==> config.mk <==
export PLATFORM = asap7
export DESIGN_NAME = ex_muldiv_unit
export DESIGN_NICKNAME = d
export VERILOG_FILES = /design/src/rtl/ex_md_pkg.sv /design/src/rtl/ex_md_sign_fix.sv /design/src/rtl/ex_muldiv_unit.sv
export SDC_FILE = /design/constraint.sdc
export NUM_CORES = 1
export LEC_CHECK = 0
export BUFFER_PORTS_ARGS = -buffer_cell BUFx2_ASAP7_75t_R
export CAP_MARGIN = 20
export CORE_UTILIZATION = 50
export CORNER = TC
export CTS_BUF_LIST = BUFx8_ASAP7_75t_R
export CTS_CLUSTER_SIZE = 8
export DETAILED_ROUTE_END_ITERATION = 6
export GPL_ROUTABILITY_DRIVEN = 1
export HOLD_SLACK_MARGIN = 3.0
export MAX_ROUTING_LAYER = M5
export PLACE_DENSITY = 0.69
export SLEW_MARGIN = 20
export SYNTH_ARGS = -nofsm -noshare
export SYNTH_HDL_FRONTEND = slang
export SYNTH_SLANG_ARGS = --single-unit
export TNS_END_PERCENT = 20
==> constraint.sdc <==
# times in ps, capacitances in fF
create_clock -name clk -period 2400 [get_ports clk]
set_clock_uncertainty 20 [all_clocks]
set_input_delay 240 -clock clk [delete_from_list [all_inputs] [get_ports clk]]
set_output_delay 240 -clock clk [all_outputs]
set_load 5 [all_outputs]
==> src/rtl/ex_md_pkg.sv <==
// ex_md_pkg
// Shared definitions for the EX-stage multiply/divide unit.
// MD_OP_* : 3-bit M-extension operation encodings driven by ID/EX.
// md_state_t : sequencing states of the iterative unit.
package ex_md_pkg;

  localparam logic [2:0] MD_OP_MUL    = 3'd0;
  localparam logic [2:0] MD_OP_MULH   = 3'd1;
  localparam logic [2:0] MD_OP_MULHSU = 3'd2;
  localparam logic [2:0] MD_OP_MULHU  = 3'd3;
  localparam logic [2:0] MD_OP_DIV    = 3'd4;
  localparam logic [2:0] MD_OP_DIVU   = 3'd5;
  localparam logic [2:0] MD_OP_REM    = 3'd6;
  localparam logic [2:0] MD_OP_REMU   = 3'd7;

  typedef enum logic [1:0] {
    IDLE = 2'd0,
    CALC = 2'd1,
    DONE = 2'd2
  } md_state_t;

endpackage

==> src/rtl/ex_md_sign_fix.sv <==
// ex_md_sign_fix
// Conditional two's-complement negate, used both to take operand
// magnitudes and to restore the sign of a finished result.
// Ports:
//   val_i : W-bit input value
//   neg_i : negate when high
//   res_o : val_i or -val_i
module ex_md_sign_fix #(
  parameter int W = 32
) (
  input  logic [W-1:0] val_i,
  input  logic         neg_i,
  output logic [W-1:0] res_o
);

  assign res_o = neg_i ? (~val_i + {{(W-1){1'b0}}, 1'b1}) : val_i;

endmodule

==> src/rtl/ex_muldiv_unit.sv <==
// ex_muldiv_unit
// Iterative RV32M multiply/divide unit sitting beside the EX-stage ALU.
// Works on operand magnitudes (shift-add multiply, restoring divide, one
// step per cycle) and fixes the result sign when the operation finishes.
// Optional feature macro: EX_MD_EARLY_OUT_EN -- divide by zero, signed
// overflow and multiplies with a zero operand skip CALC entirely.
// Ports:
//   clk, rst_n      : clock, asynchronous active-low reset
//   ID_EX_md_valid  : request present in EX
//   ID_EX_md_op     : MD_OP_* operation code
//   EX_md_op1/op2   : forwarded rs1/rs2 values
//   ID_EX_rd        : destination register of the request
//   EX_flush        : abort anything in flight
//   EX_md_busy      : combinational stall request
//   EX_md_done      : registered one-cycle result-valid pulse
//   EX_md_result    : registered result, held until the next completion
//   EX_md_rd        : registered destination of the result
module ex_muldiv_unit
  import ex_md_pkg::*;
#(
  parameter int XLEN = 32,
  parameter int RD_W = 5
) (
  input  logic            clk,
  input  logic            rst_n,
  input  logic            ID_EX_md_valid,
  input  logic [2:0]      ID_EX_md_op,
  input  logic [XLEN-1:0] EX_md_op1,
  input  logic [XLEN-1:0] EX_md_op2,
  input  logic [RD_W-1:0] ID_EX_rd,
  input  logic            EX_flush,
  output logic            EX_md_busy,
  output logic            EX_md_done,
  output logic [XLEN-1:0] EX_md_result,
  output logic [RD_W-1:0] EX_md_rd
);

  localparam int CW = $clog2(XLEN) + 1;
  localparam logic [XLEN-1:0] MIN_VAL = {1'b1, {(XLEN-1){1'b0}}};

  md_state_t         stateQ, stateD;
  logic [2:0]        opQ;
  logic [RD_W-1:0]   rdQ;
  logic [2*XLEN-1:0] accQ;
  logic [XLEN-1:0]   bQ;
  logic [CW-1:0]     cntQ;
  logic              negResQ, negRemQ, divZeroQ, ovfQ;
  logic [XLEN-1:0]   dividendQ;
  logic              doneQ;
  logic [XLEN-1:0]   resultQ;
  logic [RD_W-1:0]   rdOutQ;

  logic              accept, aSigned, bSigned, negA, negB;
  logic              divZeroIn, ovfIn, earlyIn;
  logic [XLEN-1:0]   aMag, bMag;
  logic [XLEN:0]     mulSum, divShift, divDiff;
  logic [2*XLEN-1:0] mulNext, divNext, accNext, prodFixed;
  logic [XLEN-1:0]   divRaw, divFixed, calcResult, doneResult;
  logic              divNeg;
  logic [RD_W-1:0]   doneRd;

  // Forced results for the special cases; a multiply only lands here
  // through the zero-operand early exit, whose product is zero.
  function automatic logic [XLEN-1:0] specialResult(input logic [2:0] op,
                                                    input logic divZero,
                                                    input logic [XLEN-1:0] dividend);
    if (!op[2])       return '0;
    else if (divZero) return op[1] ? dividend : {XLEN{1'b1}};
    else              return op[1] ? '0 : MIN_VAL;
  endfunction

  // Request decode: which operands are signed and which special cases apply.
  // MUL is treated as unsigned since its low half is sign-independent.
  always_comb begin
    accept    = (stateQ == IDLE) & ID_EX_md_valid & ~EX_flush;
    aSigned   = (ID_EX_md_op == MD_OP_MULH) | (ID_EX_md_op == MD_OP_MULHSU) |
                (ID_EX_md_op == MD_OP_DIV)  | (ID_EX_md_op == MD_OP_REM);
    bSigned   = (ID_EX_md_op == MD_OP_MULH) | (ID_EX_md_op == MD_OP_DIV) |
                (ID_EX_md_op == MD_OP_REM);
    negA      = aSigned & EX_md_op1[XLEN-1];
    negB      = bSigned & EX_md_op2[XLEN-1];
    divZeroIn = ID_EX_md_op[2] & (EX_md_op2 == '0);
    ovfIn     = ((ID_EX_md_op == MD_OP_DIV) | (ID_EX_md_op == MD_OP_REM)) &
                (EX_md_op1 == MIN_VAL) & (EX_md_op2 == {XLEN{1'b1}});
`ifdef EX_MD_EARLY_OUT_EN
    earlyIn   = divZeroIn | ovfIn |
                (~ID_EX_md_op[2] & ((EX_md_op1 == '0) | (EX_md_op2 == '0)));
`else
    earlyIn   = 1'b0;
`endif
  end

  ex_md_sign_fix #(.W(XLEN)) uMagA (.val_i(EX_md_op1), .neg_i(negA), .res_o(aMag));
  ex_md_sign_fix #(.W(XLEN)) uMagB (.val_i(EX_md_op2), .neg_i(negB), .res_o(bMag));

  // One iteration step. Multiply: accQ = {partial sum, multiplier}, add
  // the multiplicand on the multiplier LSB then shift right. Divide:
  // accQ = {remainder, quotient/dividend}, shift left and keep the
  // trial subtraction only when it does not borrow.
  always_comb begin
    mulSum   = {1'b0, accQ[2*XLEN-1:XLEN]} + (accQ[0] ? {1'b0, bQ} : {(XLEN+1){1'b0}});
    mulNext  = {mulSum, accQ[XLEN-1:1]};
    divShift = {accQ[2*XLEN-1:XLEN], accQ[XLEN-1]};
    divDiff  = divShift - {1'b0, bQ};
    divNext  = divDiff[XLEN] ? {divShift[XLEN-1:0], accQ[XLEN-2:0], 1'b0}
                             : {divDiff[XLEN-1:0],  accQ[XLEN-2:0], 1'b1};
    accNext  = opQ[2] ? divNext : mulNext;
  end

  ex_md_sign_fix #(.W(2*XLEN)) uFixProd (.val_i(accNext), .neg_i(negResQ), .res_o(prodFixed));

  // Result selection from the final iteration, applied on the CALC->DONE edge.
  always_comb begin
    divRaw = opQ[1] ? accNext[2*XLEN-1:XLEN] : accNext[XLEN-1:0];
    divNeg = opQ[1] ? negRemQ : negResQ;
  end

  ex_md_sign_fix #(.W(XLEN)) uFixDiv (.val_i(divRaw), .neg_i(divNeg), .res_o(divFixed));

  always_comb begin
    if (divZeroQ | ovfQ)      calcResult = specialResult(opQ, divZeroQ, dividendQ);
    else if (opQ[2])          calcResult = divFixed;
    else if (opQ == MD_OP_MUL) calcResult = prodFixed[XLEN-1:0];
    else                      calcResult = prodFixed[2*XLEN-1:XLEN];
    // Entering DONE straight from IDLE only happens on an early exit.
    doneResult = (stateQ == IDLE) ? specialResult(ID_EX_md_op, divZeroIn, EX_md_op1) : calcResult;
    doneRd     = (stateQ == IDLE) ? ID_EX_rd : rdQ;
  end

  always_ff @(posedge clk or negedge rst_n) begin
    if (!rst_n) stateQ <= IDLE;
    else        stateQ <= stateD;
  end

  // Flush wins in every state; DONE always lasts a single cycle.
  always_comb begin
    stateD = stateQ;
    unique case (stateQ)
      IDLE:    if (accept) stateD = earlyIn ? DONE : CALC;
      CALC:    if (EX_flush) stateD = IDLE;
               else if (cntQ == CW'(XLEN-1)) stateD = DONE;
      DONE:    stateD = IDLE;
      default: stateD = IDLE;
    endcase
  end

  // Stall is forced low while reset is held so the pipeline sees a quiet unit.
  always_comb begin
    EX_md_busy = rst_n & (accept | (stateQ == CALC));
  end

  always_ff @(posedge clk or negedge rst_n) begin
    if (!rst_n) begin
      opQ       <= '0;
      rdQ       <= '0;
      accQ      <= '0;
      bQ        <= '0;
      cntQ      <= '0;
      negResQ   <= 1'b0;
      negRemQ   <= 1'b0;
      divZeroQ  <= 1'b0;
      ovfQ      <= 1'b0;
      dividendQ <= '0;
    end else if (accept) begin
      opQ       <= ID_EX_md_op;
      rdQ       <= ID_EX_rd;
      accQ      <= {{XLEN{1'b0}}, aMag};
      bQ        <= bMag;
      cntQ      <= '0;
      negResQ   <= negA ^ negB;
      negRemQ   <= negA;
      divZeroQ  <= divZeroIn;
      ovfQ      <= ovfIn;
      dividendQ <= EX_md_op1;
    end else if (stateQ == CALC) begin
      accQ      <= accNext;
      cntQ      <= cntQ + CW'(1);
    end
  end

  // Output registers update only on entry to DONE, so a flush leaves them untouched.
  always_ff @(posedge clk or negedge rst_n) begin
    if (!rst_n) begin
      doneQ   <= 1'b0;
      resultQ <= '0;
      rdOutQ  <= '0;
    end else begin
      doneQ <= (stateD == DONE);
      if (stateD == DONE) begin
        resultQ <= doneResult;
        rdOutQ  <= doneRd;
      end
    end
  end

  assign EX_md_done   = doneQ;
  assign EX_md_result = resultQ;
  assign EX_md_rd     = rdOutQ;

endmodule

==> out/qor.yml, run 1 <==
drcViolationCount: 0
portBuffers: 114
maxSlewHeadroom_pct: 9.998
first_iter_violations: 812
ys_warn_count: 1
post-cts-setup-buffers: 0
r2r_end: "EX_md_result[28]"
cp.required_ps: 2437
critPathMaxFanout: 29
grt_first_pass_wirelength_mm: 15.02
critPathLaunchType: "register"
status: "completed"
leakage_uw: 0.2707
post-place-ws_ps: 1482
clockBufferDepth: 2
post_synth_num_cell_types: 52
async_flop_share_pct: 100.0
crit_family: "compound AO/OA/AOI/OAI gates"
m2_length_mm: 3.613
finalPower_uw: 951.2
pin_count: 115
hp-class: "reg2reg"
r2r-start: "accQ[49]"
critPathBufInv: 1
path_depth: 15
path_clk_slew_ps: 23
peakVddDrop_mv: 0.9188
hpwl_mm: 7.928
grt_max_degree: 132
fin_crit_sh_pct: 38.61
reg2regPathDepth: 15
setup.worst_path.start: "accQ[49]"
worst_pin_slew_ps: 288.0
min_period_ps: 926.5
nNetsFinal: 3045
syn-cell-area_um2: 351.7
criticalPathCategory: "reg2reg"
clock_sinks: 185
rsz0062_at_grt: "no"
reg2reg_slack_ps: 1473
via_per_inst: 9.133
start_util_pct: 50.75
syn_to_final_growth_pct: 4.714
arrival_ps: 964
syn_avg_cell_area_um2: 0.1236
finalMaxSlewViolations: 0
setup_viol: 0
final.setup.worst_slack_ps: 1473
end_kind: "register"
grt_pass1_vias: 25340
n_antenna_cell: 0
netlist_instances: 2845
drt-pass1-iter-count: 6
cp-endpoint: "EX_md_result[28]"
nFillCells: 3705
worst_path_largest_cell_delay_ps: 109
wl_m4_mm: 1.441
ctsHoldBuffers: 0
slowest_stage: "DFFASRHQNx1"
seq_area_frac_synth_pct: 19.94
cap_violations: 0
cts-root-buf: "BUFx8"
cts_made_buffers: 17
dieArea_um2: 813.4
cts_tree: "done"
synth_top_flop_cell: "DFFASRHQNx1"
rows: 97
clock_latency_ps: 76
die_h_um: 28.52
vias: 29440
cts_resized: 0
post_drt_wl_per_cell_um: 3.213
overflow: 0
htree_levels: 4
core_um2: 693.0
wirelength_mm: 10.36
fmax_mhz: 1079
cp_common_cell: "OA211x2"
ys_seq_elements: 185
ant_nets: 0
gp_congestion: 0.7578
cp_cell_sequence: "INVx1 > OA211x2 > AO21x1 > OA211x2 > NOR3x1 > OA21x2 > XNOR2x2 > OA31x2 > AO21x1 > NOR3x1 > AO21x1 > OA211x2 > XNOR2x2 > OA211x2 > AOI22x1"
hold_viol: 0
die_w_um: 28.52
track_usage_pct: 19.01
wl_m3_mm: 5.092
final.setup.tns_ps: 0
drive_gt1_share_pct: 35.30
p_per_area_nw_per_um2: 2583
-- sequential cells by signal, summed over array words and instances (netlist names), 3 cells and up --
name          count
dividendQ        32
EX_md_result     32
accQ             64
rdQ               5
opQ               3
cntQ              6
EX_md_rd          5
bQ               32
-- through the flow --
stage | cells | utilization [%] | hold WS, ps | instance area (µm²)
after floorplan | 3029 | - | 34.75 | 359.7
after global placement | 3188 | 52.04 | 36.94 | 360.7
after detailed placement | 3188 | 52.04 | 38.02 | 360.7
after CTS | 3220 | 52.99 | 37.44 | 367.2
after global routing | 3223 | 53.14 | 39.19 | 368.3
final | 3223 | 53.14 | 37.49 | 368.3
-- routing by layer --
| layer | part of all wire [%] | global-route usage [%] | vias up |
|---|---|---|---|
| M7 | 0 | - | - |
| M6 | 0 | - | 0 |
| M2 | 35 | 34.57 | 16390 |
| M4 | 14 | 4.530 | 203 |
| M5 | 2.0 | 2.287 | 0 |
| M3 | 49 | 29.68 | 2422 |
| M1 | - | - | 10420 |
-- power by group --
group	internal (µW)	switching (µW)
clock	29.5	44.6
combinational	331	385
sequential	108	52.3
total	469	482
-- Yosys cell counts (55+ instances only) --
| cell type | instances | area [µm²] |
|---|---|---|
| OR3x1 | 105 | 9.185 |
| BUFx2 | 200 | 14.58 |
| OA21x2 | 135 | 13.78 |
| AND4x1 | 61 | 6.226 |
| AOI21x1 | 78 | 9.098 |
| INVx1 | 153 | 6.692 |
| AO21x1 | 284 | 24.84 |
| OAI21x1 | 70 | 8.165 |
| XOR2x2 | 55 | 8.821 |
| AND3x1 | 159 | 13.91 |
| OA211x2 | 94 | 10.96 |
| XNOR2x2 | 171 | 27.42 |
| OR2x2 | 70 | 6.124 |
| AND2x2 | 227 | 19.86 |
| NAND2x1 | 161 | 14.08 |
| DFFASRHQNx1 | 185 | 70.13 |
| AO32x1 | 74 | 8.631 |
| NOR2x1 | 136 | 11.90 |
-- worst register-to-register path, stage delays in order, from the launching register on --
cell and delay (ps):
DFFASRHQNx1 109, INVx1 64, OA211x2 64, AO21x1 30, OA211x2 45, NOR3x1 62, OA21x2 95, XNOR2x2 104
OA31x2 57, AO21x1 36, NOR3x1 57, AO21x1 53, OA211x2 45, XNOR2x2 27, OA211x2 32, AOI22x1 15
-- kinds of logic (layout without fill, tap and decap cells) --
family | after synthesis | after routing | synth area share, %
other cells | 1 | 185 | 0.01244
fa+ha+maj | 19 | 19 | 0.7504
buf+inv | 374 | 325 | 6.704
simple gates | 1052 | 1052 | 28.08
compound gates | 983 | 983 | 33.95
xor+xnor | 231 | 231 | 10.56
flops | 185 | 185 | 19.94
-- how the worst min path moves through the flow --
| stage | start | end | slack, ps | cells past startpoint |
|---|---|---|---|---|
| floorplan | EX_md_result[0] | EX_md_result[0] | 35 | 1 |
| global placement | EX_md_result[7] | EX_md_result[7] | 37 | 1 |
| detailed placement | EX_md_result[7] | EX_md_result[7] | 38 | 1 |
| CTS | EX_md_result[7] | EX_md_result[7] | 37 | 1 |
| global route | EX_md_result[28] | EX_md_result[28] | 39 | 1 |
| finish | EX_md_result[0] | EX_md_result[0] | 37 | 1 |
-- placed cells by master, fill, tap and decap left out, drive strengths merged, types with 20 or more instances in the layout --
cell and count:
AND2 229, AND3 161, AND4 63, AND5 33, AO21 284, AO22 24
AO221 29, AO31 41, AO32 74, AOI21 78, AOI211 26, AOI22 26
BUF 157, DFFASRHQN 185, INV 160, NAND2 161, NOR2 136, NOR3 26
OA21 135, OA211 94, OA31 20, OAI21 70, OAI22 30, OR2 70
OR3 105, OR4 31, TIEHI 185, XNOR2 175, XOR2 56
-- layout make-up --
type	count	area (µm²)	area share (%)
Multi-Input combinational cell	2285	257.9	70.04
Sequential cell	185	70.13	19.04
Timing Repair Buffer	140	11.74	3.187
Tie cell	185	8.092	2.197
Tap cell	243	7.086	1.924
Inverter	153	6.751	1.833
Clock inverter	15	3.558	0.9660
Clock buffer	17	2.974	0.8077
No activity file was read; power rests on OpenSTA's default activity.
==> run 2: changes to the inputs <==
clock period = 936 ps   (was 2400 ps; I/O delays follow)
==> out/qor.yml, run 2 (synthesis gave the netlist of run 1 again) <==
final.setup.tns_ps: 0
largest_reg_flops: 64
fin_crit_sh_pct: 91.07
maxSlewHeadroom_pct: 20.46
final_cell_mix: "AO21x1, AND2x2, DFFASRHQNx1, TIEHIx1, XNOR2x2"
sw_frac_of_total_pct: 50.40
first_iter_violations: 898
cts_tree: "done"
p_per_area_nw_per_um2: 6627
largest_register: "accQ"
core_um2: 693.0
cap_violations: 0
post_drt_wl_per_cell_um: 3.221
overflow: 0
fin_area_um2: 370.3
final_common_cell: "AO21x1"
portBuffers: 114
critPathMaxFanout: 22
cts_resized: 0
path_clk_slew_ps: 24
worst_pin_slew_ps: 254.5
setup_viol: 0
cp_cell_sequence: "INVx1 > AO22x1 > AO32x1 > AO21x1 > AO21x1 > AO21x1 > BUFx3 > AO221x1 > OR4x2 > NOR3x2 > AND5x1 > AND5x1 > NOR3x1 > OR3x1 > OA211x2 > AOI21x1"
dpl_cell_area_um2: 363.2
syn_to_final_growth_pct: 5.298
die_h_um: 28.52
cts_made_buffers: 17
slowest_stage: "DFFASRHQNx1"
cp_common_cell: "AO21x1"
clockBufferDepth: 2
grt_pass1_vias: 25560
leakage_uw: 0.2735
fmax_mhz: 1173
arrival_ps: 886
criticalPathCategory: "reg2reg"
seqPwrFrac_pct: 15.7
end_kind: "register"
ant_nets: 0
status: "completed"
hp-class: "in2reg"
worst_path_largest_cell_delay_ps: 100
dieArea_um2: 813.4
htree_levels: 4
via_per_inst: 9.100
clock_sinks: 185
critPathBufInv: 2
track_usage_pct: 19.33
crit_family: "compound AO/OA/AOI/OAI gates"
p_sw_uw: 1237
cp.required_ps: 970
rows: 97
cts-root-buf: "BUFx8"
wirelength_mm: 10.47
pwr-share-clk_pct: 7.7
clock_latency_ps: 78
gp_congestion: 0.7342
pin_count: 115
start_util_pct: 50.75
min_period_ps: 852.4
rsz0062_at_grt: "no"
nNetsFinal: 3073
vias: 29590
peakVddDrop_mv: 2.214
drcViolationCount: 0
drive_gt1_share_pct: 35.94
hold_viol: 0
grt_first_pass_wirelength_mm: 15.24
drt-pass1-iter-count: 4
n_antenna_cell: 0
pwr-share-comb_pct: 76.7
hold-worst-slack_ps: 13.37
hpwl_mm: 8.180
critPathLaunchType: "register"
die_w_um: 28.52
finalMaxSlewViolations: 0
grt_max_degree: 90
power.internal_uw: 1217
[run 2: power by group through the flow]
stage               sequential, µW  combinational [µW]  clock [µW]
floorplan                      321                1680           0
global placement               386                1830           0
detailed placement             388                1840           0
CTS                            382                1850         190
global route                   389                1930         196
finish                         384                1880         188
[run 2: timing repair]
item,4_1_cts,5_1_grt
hold buffers,0,1
hold endpoints to repair,0,5
endpoints found under the setup margin,0,0
setup buffers,0,0
[run 2: worst paths after layout]
check	from	endpoint	slack (ps)	cells after the start
min reg2reg	EX_md_result[7]	EX_md_result[7]	37	1
min in group asynchronous	rst_n	rdQ[3]	19	2
max	accQ[42]	EX_md_result[26]	84	16
max in group asynchronous	rst_n	bQ[24]	719	3
max reg2reg	accQ[42]	EX_md_result[26]	84	16
min	ID_EX_rd[1]	rdQ[1]	13	2
[run 2: final cells by class]
class | count | area, µm²
fill | 3736 | 322.7
tie | 185 | 8.092
clock buffer | 19 | 3.324
clock inverter | 13 | 3.237
multi-input combinational | 2285 | 257.9
tap | 243 | 7.086
inverter | 153 | 6.751
sequential | 185 | 70.13
timing repair buffer | 168 | 13.76
[run 2: layer usage]
layer,global-route usage [%],wire length (µm),vias up
M2,34.49,3605,16430
M6,-,0,0
M1,-,-,10470
M5,2.844,252,0
M3,30.25,5176,2435
M7,-,0,-
M4,4.703,1438,244
[run 2: stage by stage]
step / utilization (%) / power [µW] / setup WS (ps) / std cells
after floorplan: - / 1997 / 99.16 / 3029
after global placement: 52.42 / 2213 / 113.7 / 3217
after detailed placement: 52.42 / 2230 / 104.4 / 3217
after CTS: 53.36 / 2419 / 99.48 / 3249
after global routing: 53.44 / 2515 / 67.79 / 3251
final: 53.44 / 2454 / 83.61 / 3251
==> run 3: changes to the inputs <==
ABC_AREA = 1   (was unset)
==> out/qor.yml, run 3 <==
status: "completed"
vias: 28550
setup_viol: 0
largest_reg_flops: 64
drt-pass1-iter-count: 7
arrival_ps: 813
maxSlewHeadroom_pct: 19.91
r2r_end: "EX_md_result[31]"
synthTopCellsByCount: "INVx1, NAND2x1, NOR2x1"
worst_pin_slew_ps: 256.3
ys_warn_count: 1
fmax_mhz: 1287
nNetsFinal: 3392
fin_area_um2: 367.0
peakVddDrop_mv: 2.986
cap_violations: 0
r2r-start: "bQ[0]"
overflow: 0
final_cells: 3570
leakage_uw: 0.2619
cp.required_ps: 972
die_w_um: 28.29
synth_top_cell_by_area: "DFFASRHQNx1"
pin_count: 115
pwr-share-comb_pct: 77.5
cts_tree: "done"
dp.cells: 3532
ant_nets: 0
power.internal_uw: 1040
p_per_area_nw_per_um2: 6705
cts-root-buf: "BUFx8"
post_drt_wl_per_cell_um: 2.774
gp_congestion: 0.7877
async_flop_share_pct: 100.0
largest_register: "accQ"
synth.top_cell.area_share_pct: 20.29
grt_max_degree: 120
final_common_cell: "INVx1"
seqPwrFrac_pct: 14.9
pwr-share-clk_pct: 7.6
drive_gt1_share_pct: 18.52
grt_first_pass_wirelength_mm: 14.61
min_period_ps: 777.0
reg2reg_slack_ps: 159
hpwl_mm: 8.035
criticalPathCategory: "reg2reg"
rows: 97
core_um2: 687.3
drcViolationCount: 0
die_h_um: 28.29
hold_viol: 0
path_clk_slew_ps: 23
start_util_pct: 50.28
synth_top_flop_cell: "DFFASRHQNx1"
syn-cell-area_um2: 345.6
clock_sinks: 185
n_antenna_cell: 0
sw_frac_of_total_pct: 57.71
critPathMaxFanout: 35
wirelength_mm: 9.903
hp-class: "in2async"
via_per_inst: 7.996
ys_seq_elements: 185
track_usage_pct: 19.15
seq_area_frac_synth_pct: 20.29
critPathLaunchType: "register"
dpl_cell_area_um2: 359.5
final_cell_mix: "INVx1, NAND2x1, NOR2x1"
synth.area.top_cells: "DFFASRHQNx1, NAND2x1, NOR2x1, AOI21x1, OAI21x1"
grt_pass1_vias: 25070
dieArea_um2: 800.3
post_synth_num_cell_types: 45
clockBufferDepth: 2
syn_to_final_growth_pct: 6.198
cts_made_buffers: 17
netlist_instances: 3123
yosysMostFrequentCell: "INVx1"
fin_crit_sh_pct: 83.02
clock_latency_ps: 77
syn_avg_cell_area_um2: 0.1107
portBuffers: 114
htree_levels: 4
finalMaxSlewViolations: 0
reg2regPathDepth: 24
cts_resized: 0
end_kind: "register"
rsz0062_at_grt: "no"
p_sw_uw: 1420
first_iter_violations: 631
final.setup.tns_ps: 0
-- run 3: routing by layer --
layer  vias up  GRT usage, %  wire length, µm  part of all wire (%)
M7           -             -                0                     0
M3        2178         30.19             4864                    49
M5           0         1.785              153                   1.5
M1       10360             -                -                     -
M2       15830         36.21             3655                    37
M4         172         3.142             1229                    12
M6           0             -                0                     0
-- run 3: what timing repair did --
| action | in CTS | in global routing |
|---|---|---|
| endpoints found under the hold margin | 0 | 8 |
| setup buffers | 0 | 0 |
| hold buffers | 0 | 1 |
-- run 3: worst max-delay path by stage --
stage | from | to | slack (ps) | cells after the start
after floorplan | bQ[0] | EX_md_result[30] | 290 | 27
after global placement | bQ[0] | EX_md_result[30] | 161 | 26
after detailed placement | bQ[0] | EX_md_result[30] | 159 | 26
after CTS | bQ[0] | EX_md_result[30] | 158 | 26
after global routing | bQ[0] | EX_md_result[11] | 133 | 27
final | bQ[0] | EX_md_result[31] | 159 | 24
-- run 3: stage by stage --
step	setup slack, ps	utilization, %	total power, µW	hold WS [ps]
floorplan	289.9	-	2003	34.79
global placement	161.2	52.22	2227	36.74
detailed placement	159.2	52.31	2246	37.66
CTS	158.2	53.23	2432	4.432
global route	133.3	53.39	2532	9.732
finish	159.0	53.39	2461	15.07
-- run 3: power by group through the flow --
| stage | clock network (µW) | registers (µW) | logic, µW |
|---|---|---|---|
| floorplan | 0 | 332 | 1670 |
| global placement | 0 | 370 | 1860 |
| detailed placement | 0 | 371 | 1880 |
| CTS | 187 | 365 | 1880 |
| global route | 195 | 370 | 1970 |
| finish | 186 | 367 | 1910 |
-- run 3: cell families after synthesis --
group / Yosys count / synth area share, %
AND/OR/NAND/NOR: 1168 / 31.40
AO/OA/AOI/OAI: 1017 / 32.13
buffers and inverters: 606 / 9.303
flip-flops: 185 / 20.29
XOR/XNOR: 142 / 6.670
adder cells (fa/ha/maj): 4 / 0.1941
other: 1 / 0.01266
-- run 3: final cells by class --
type                    instances  area, µm²
clock buffers                  17      2.974
clock inverters                15      3.383
fillers                      3806      320.3
inverters                     452      19.99
multi-input cells            2331      243.3
flip-flops and latches        185      70.13
well taps                     243      7.086
tie cells                     185      8.092
repair buffers                142      12.07
-- run 3: critical path, cell delays in order, from the launching register on --
cell and delay, ps:
DFFASRHQNx1 73, INVx1 24, NAND2x1 22, INVx1 17
FAx1 41, INVx1 20, NOR2x1 15, OAI21x1 15
OAI21x1 26, NAND2x1 15, AOI21x1 20, OAI21x1 28
NAND2x2 84, NOR2x1 55, OAI21x1 50, NOR2x1 29
NAND2x1 32, NOR2x1 20, NAND2x1 18, OAI21x1 14
OAI21x1 19, NOR2x1 16, OAI21x1 20, OAI21x1 14
AOI21x1 14
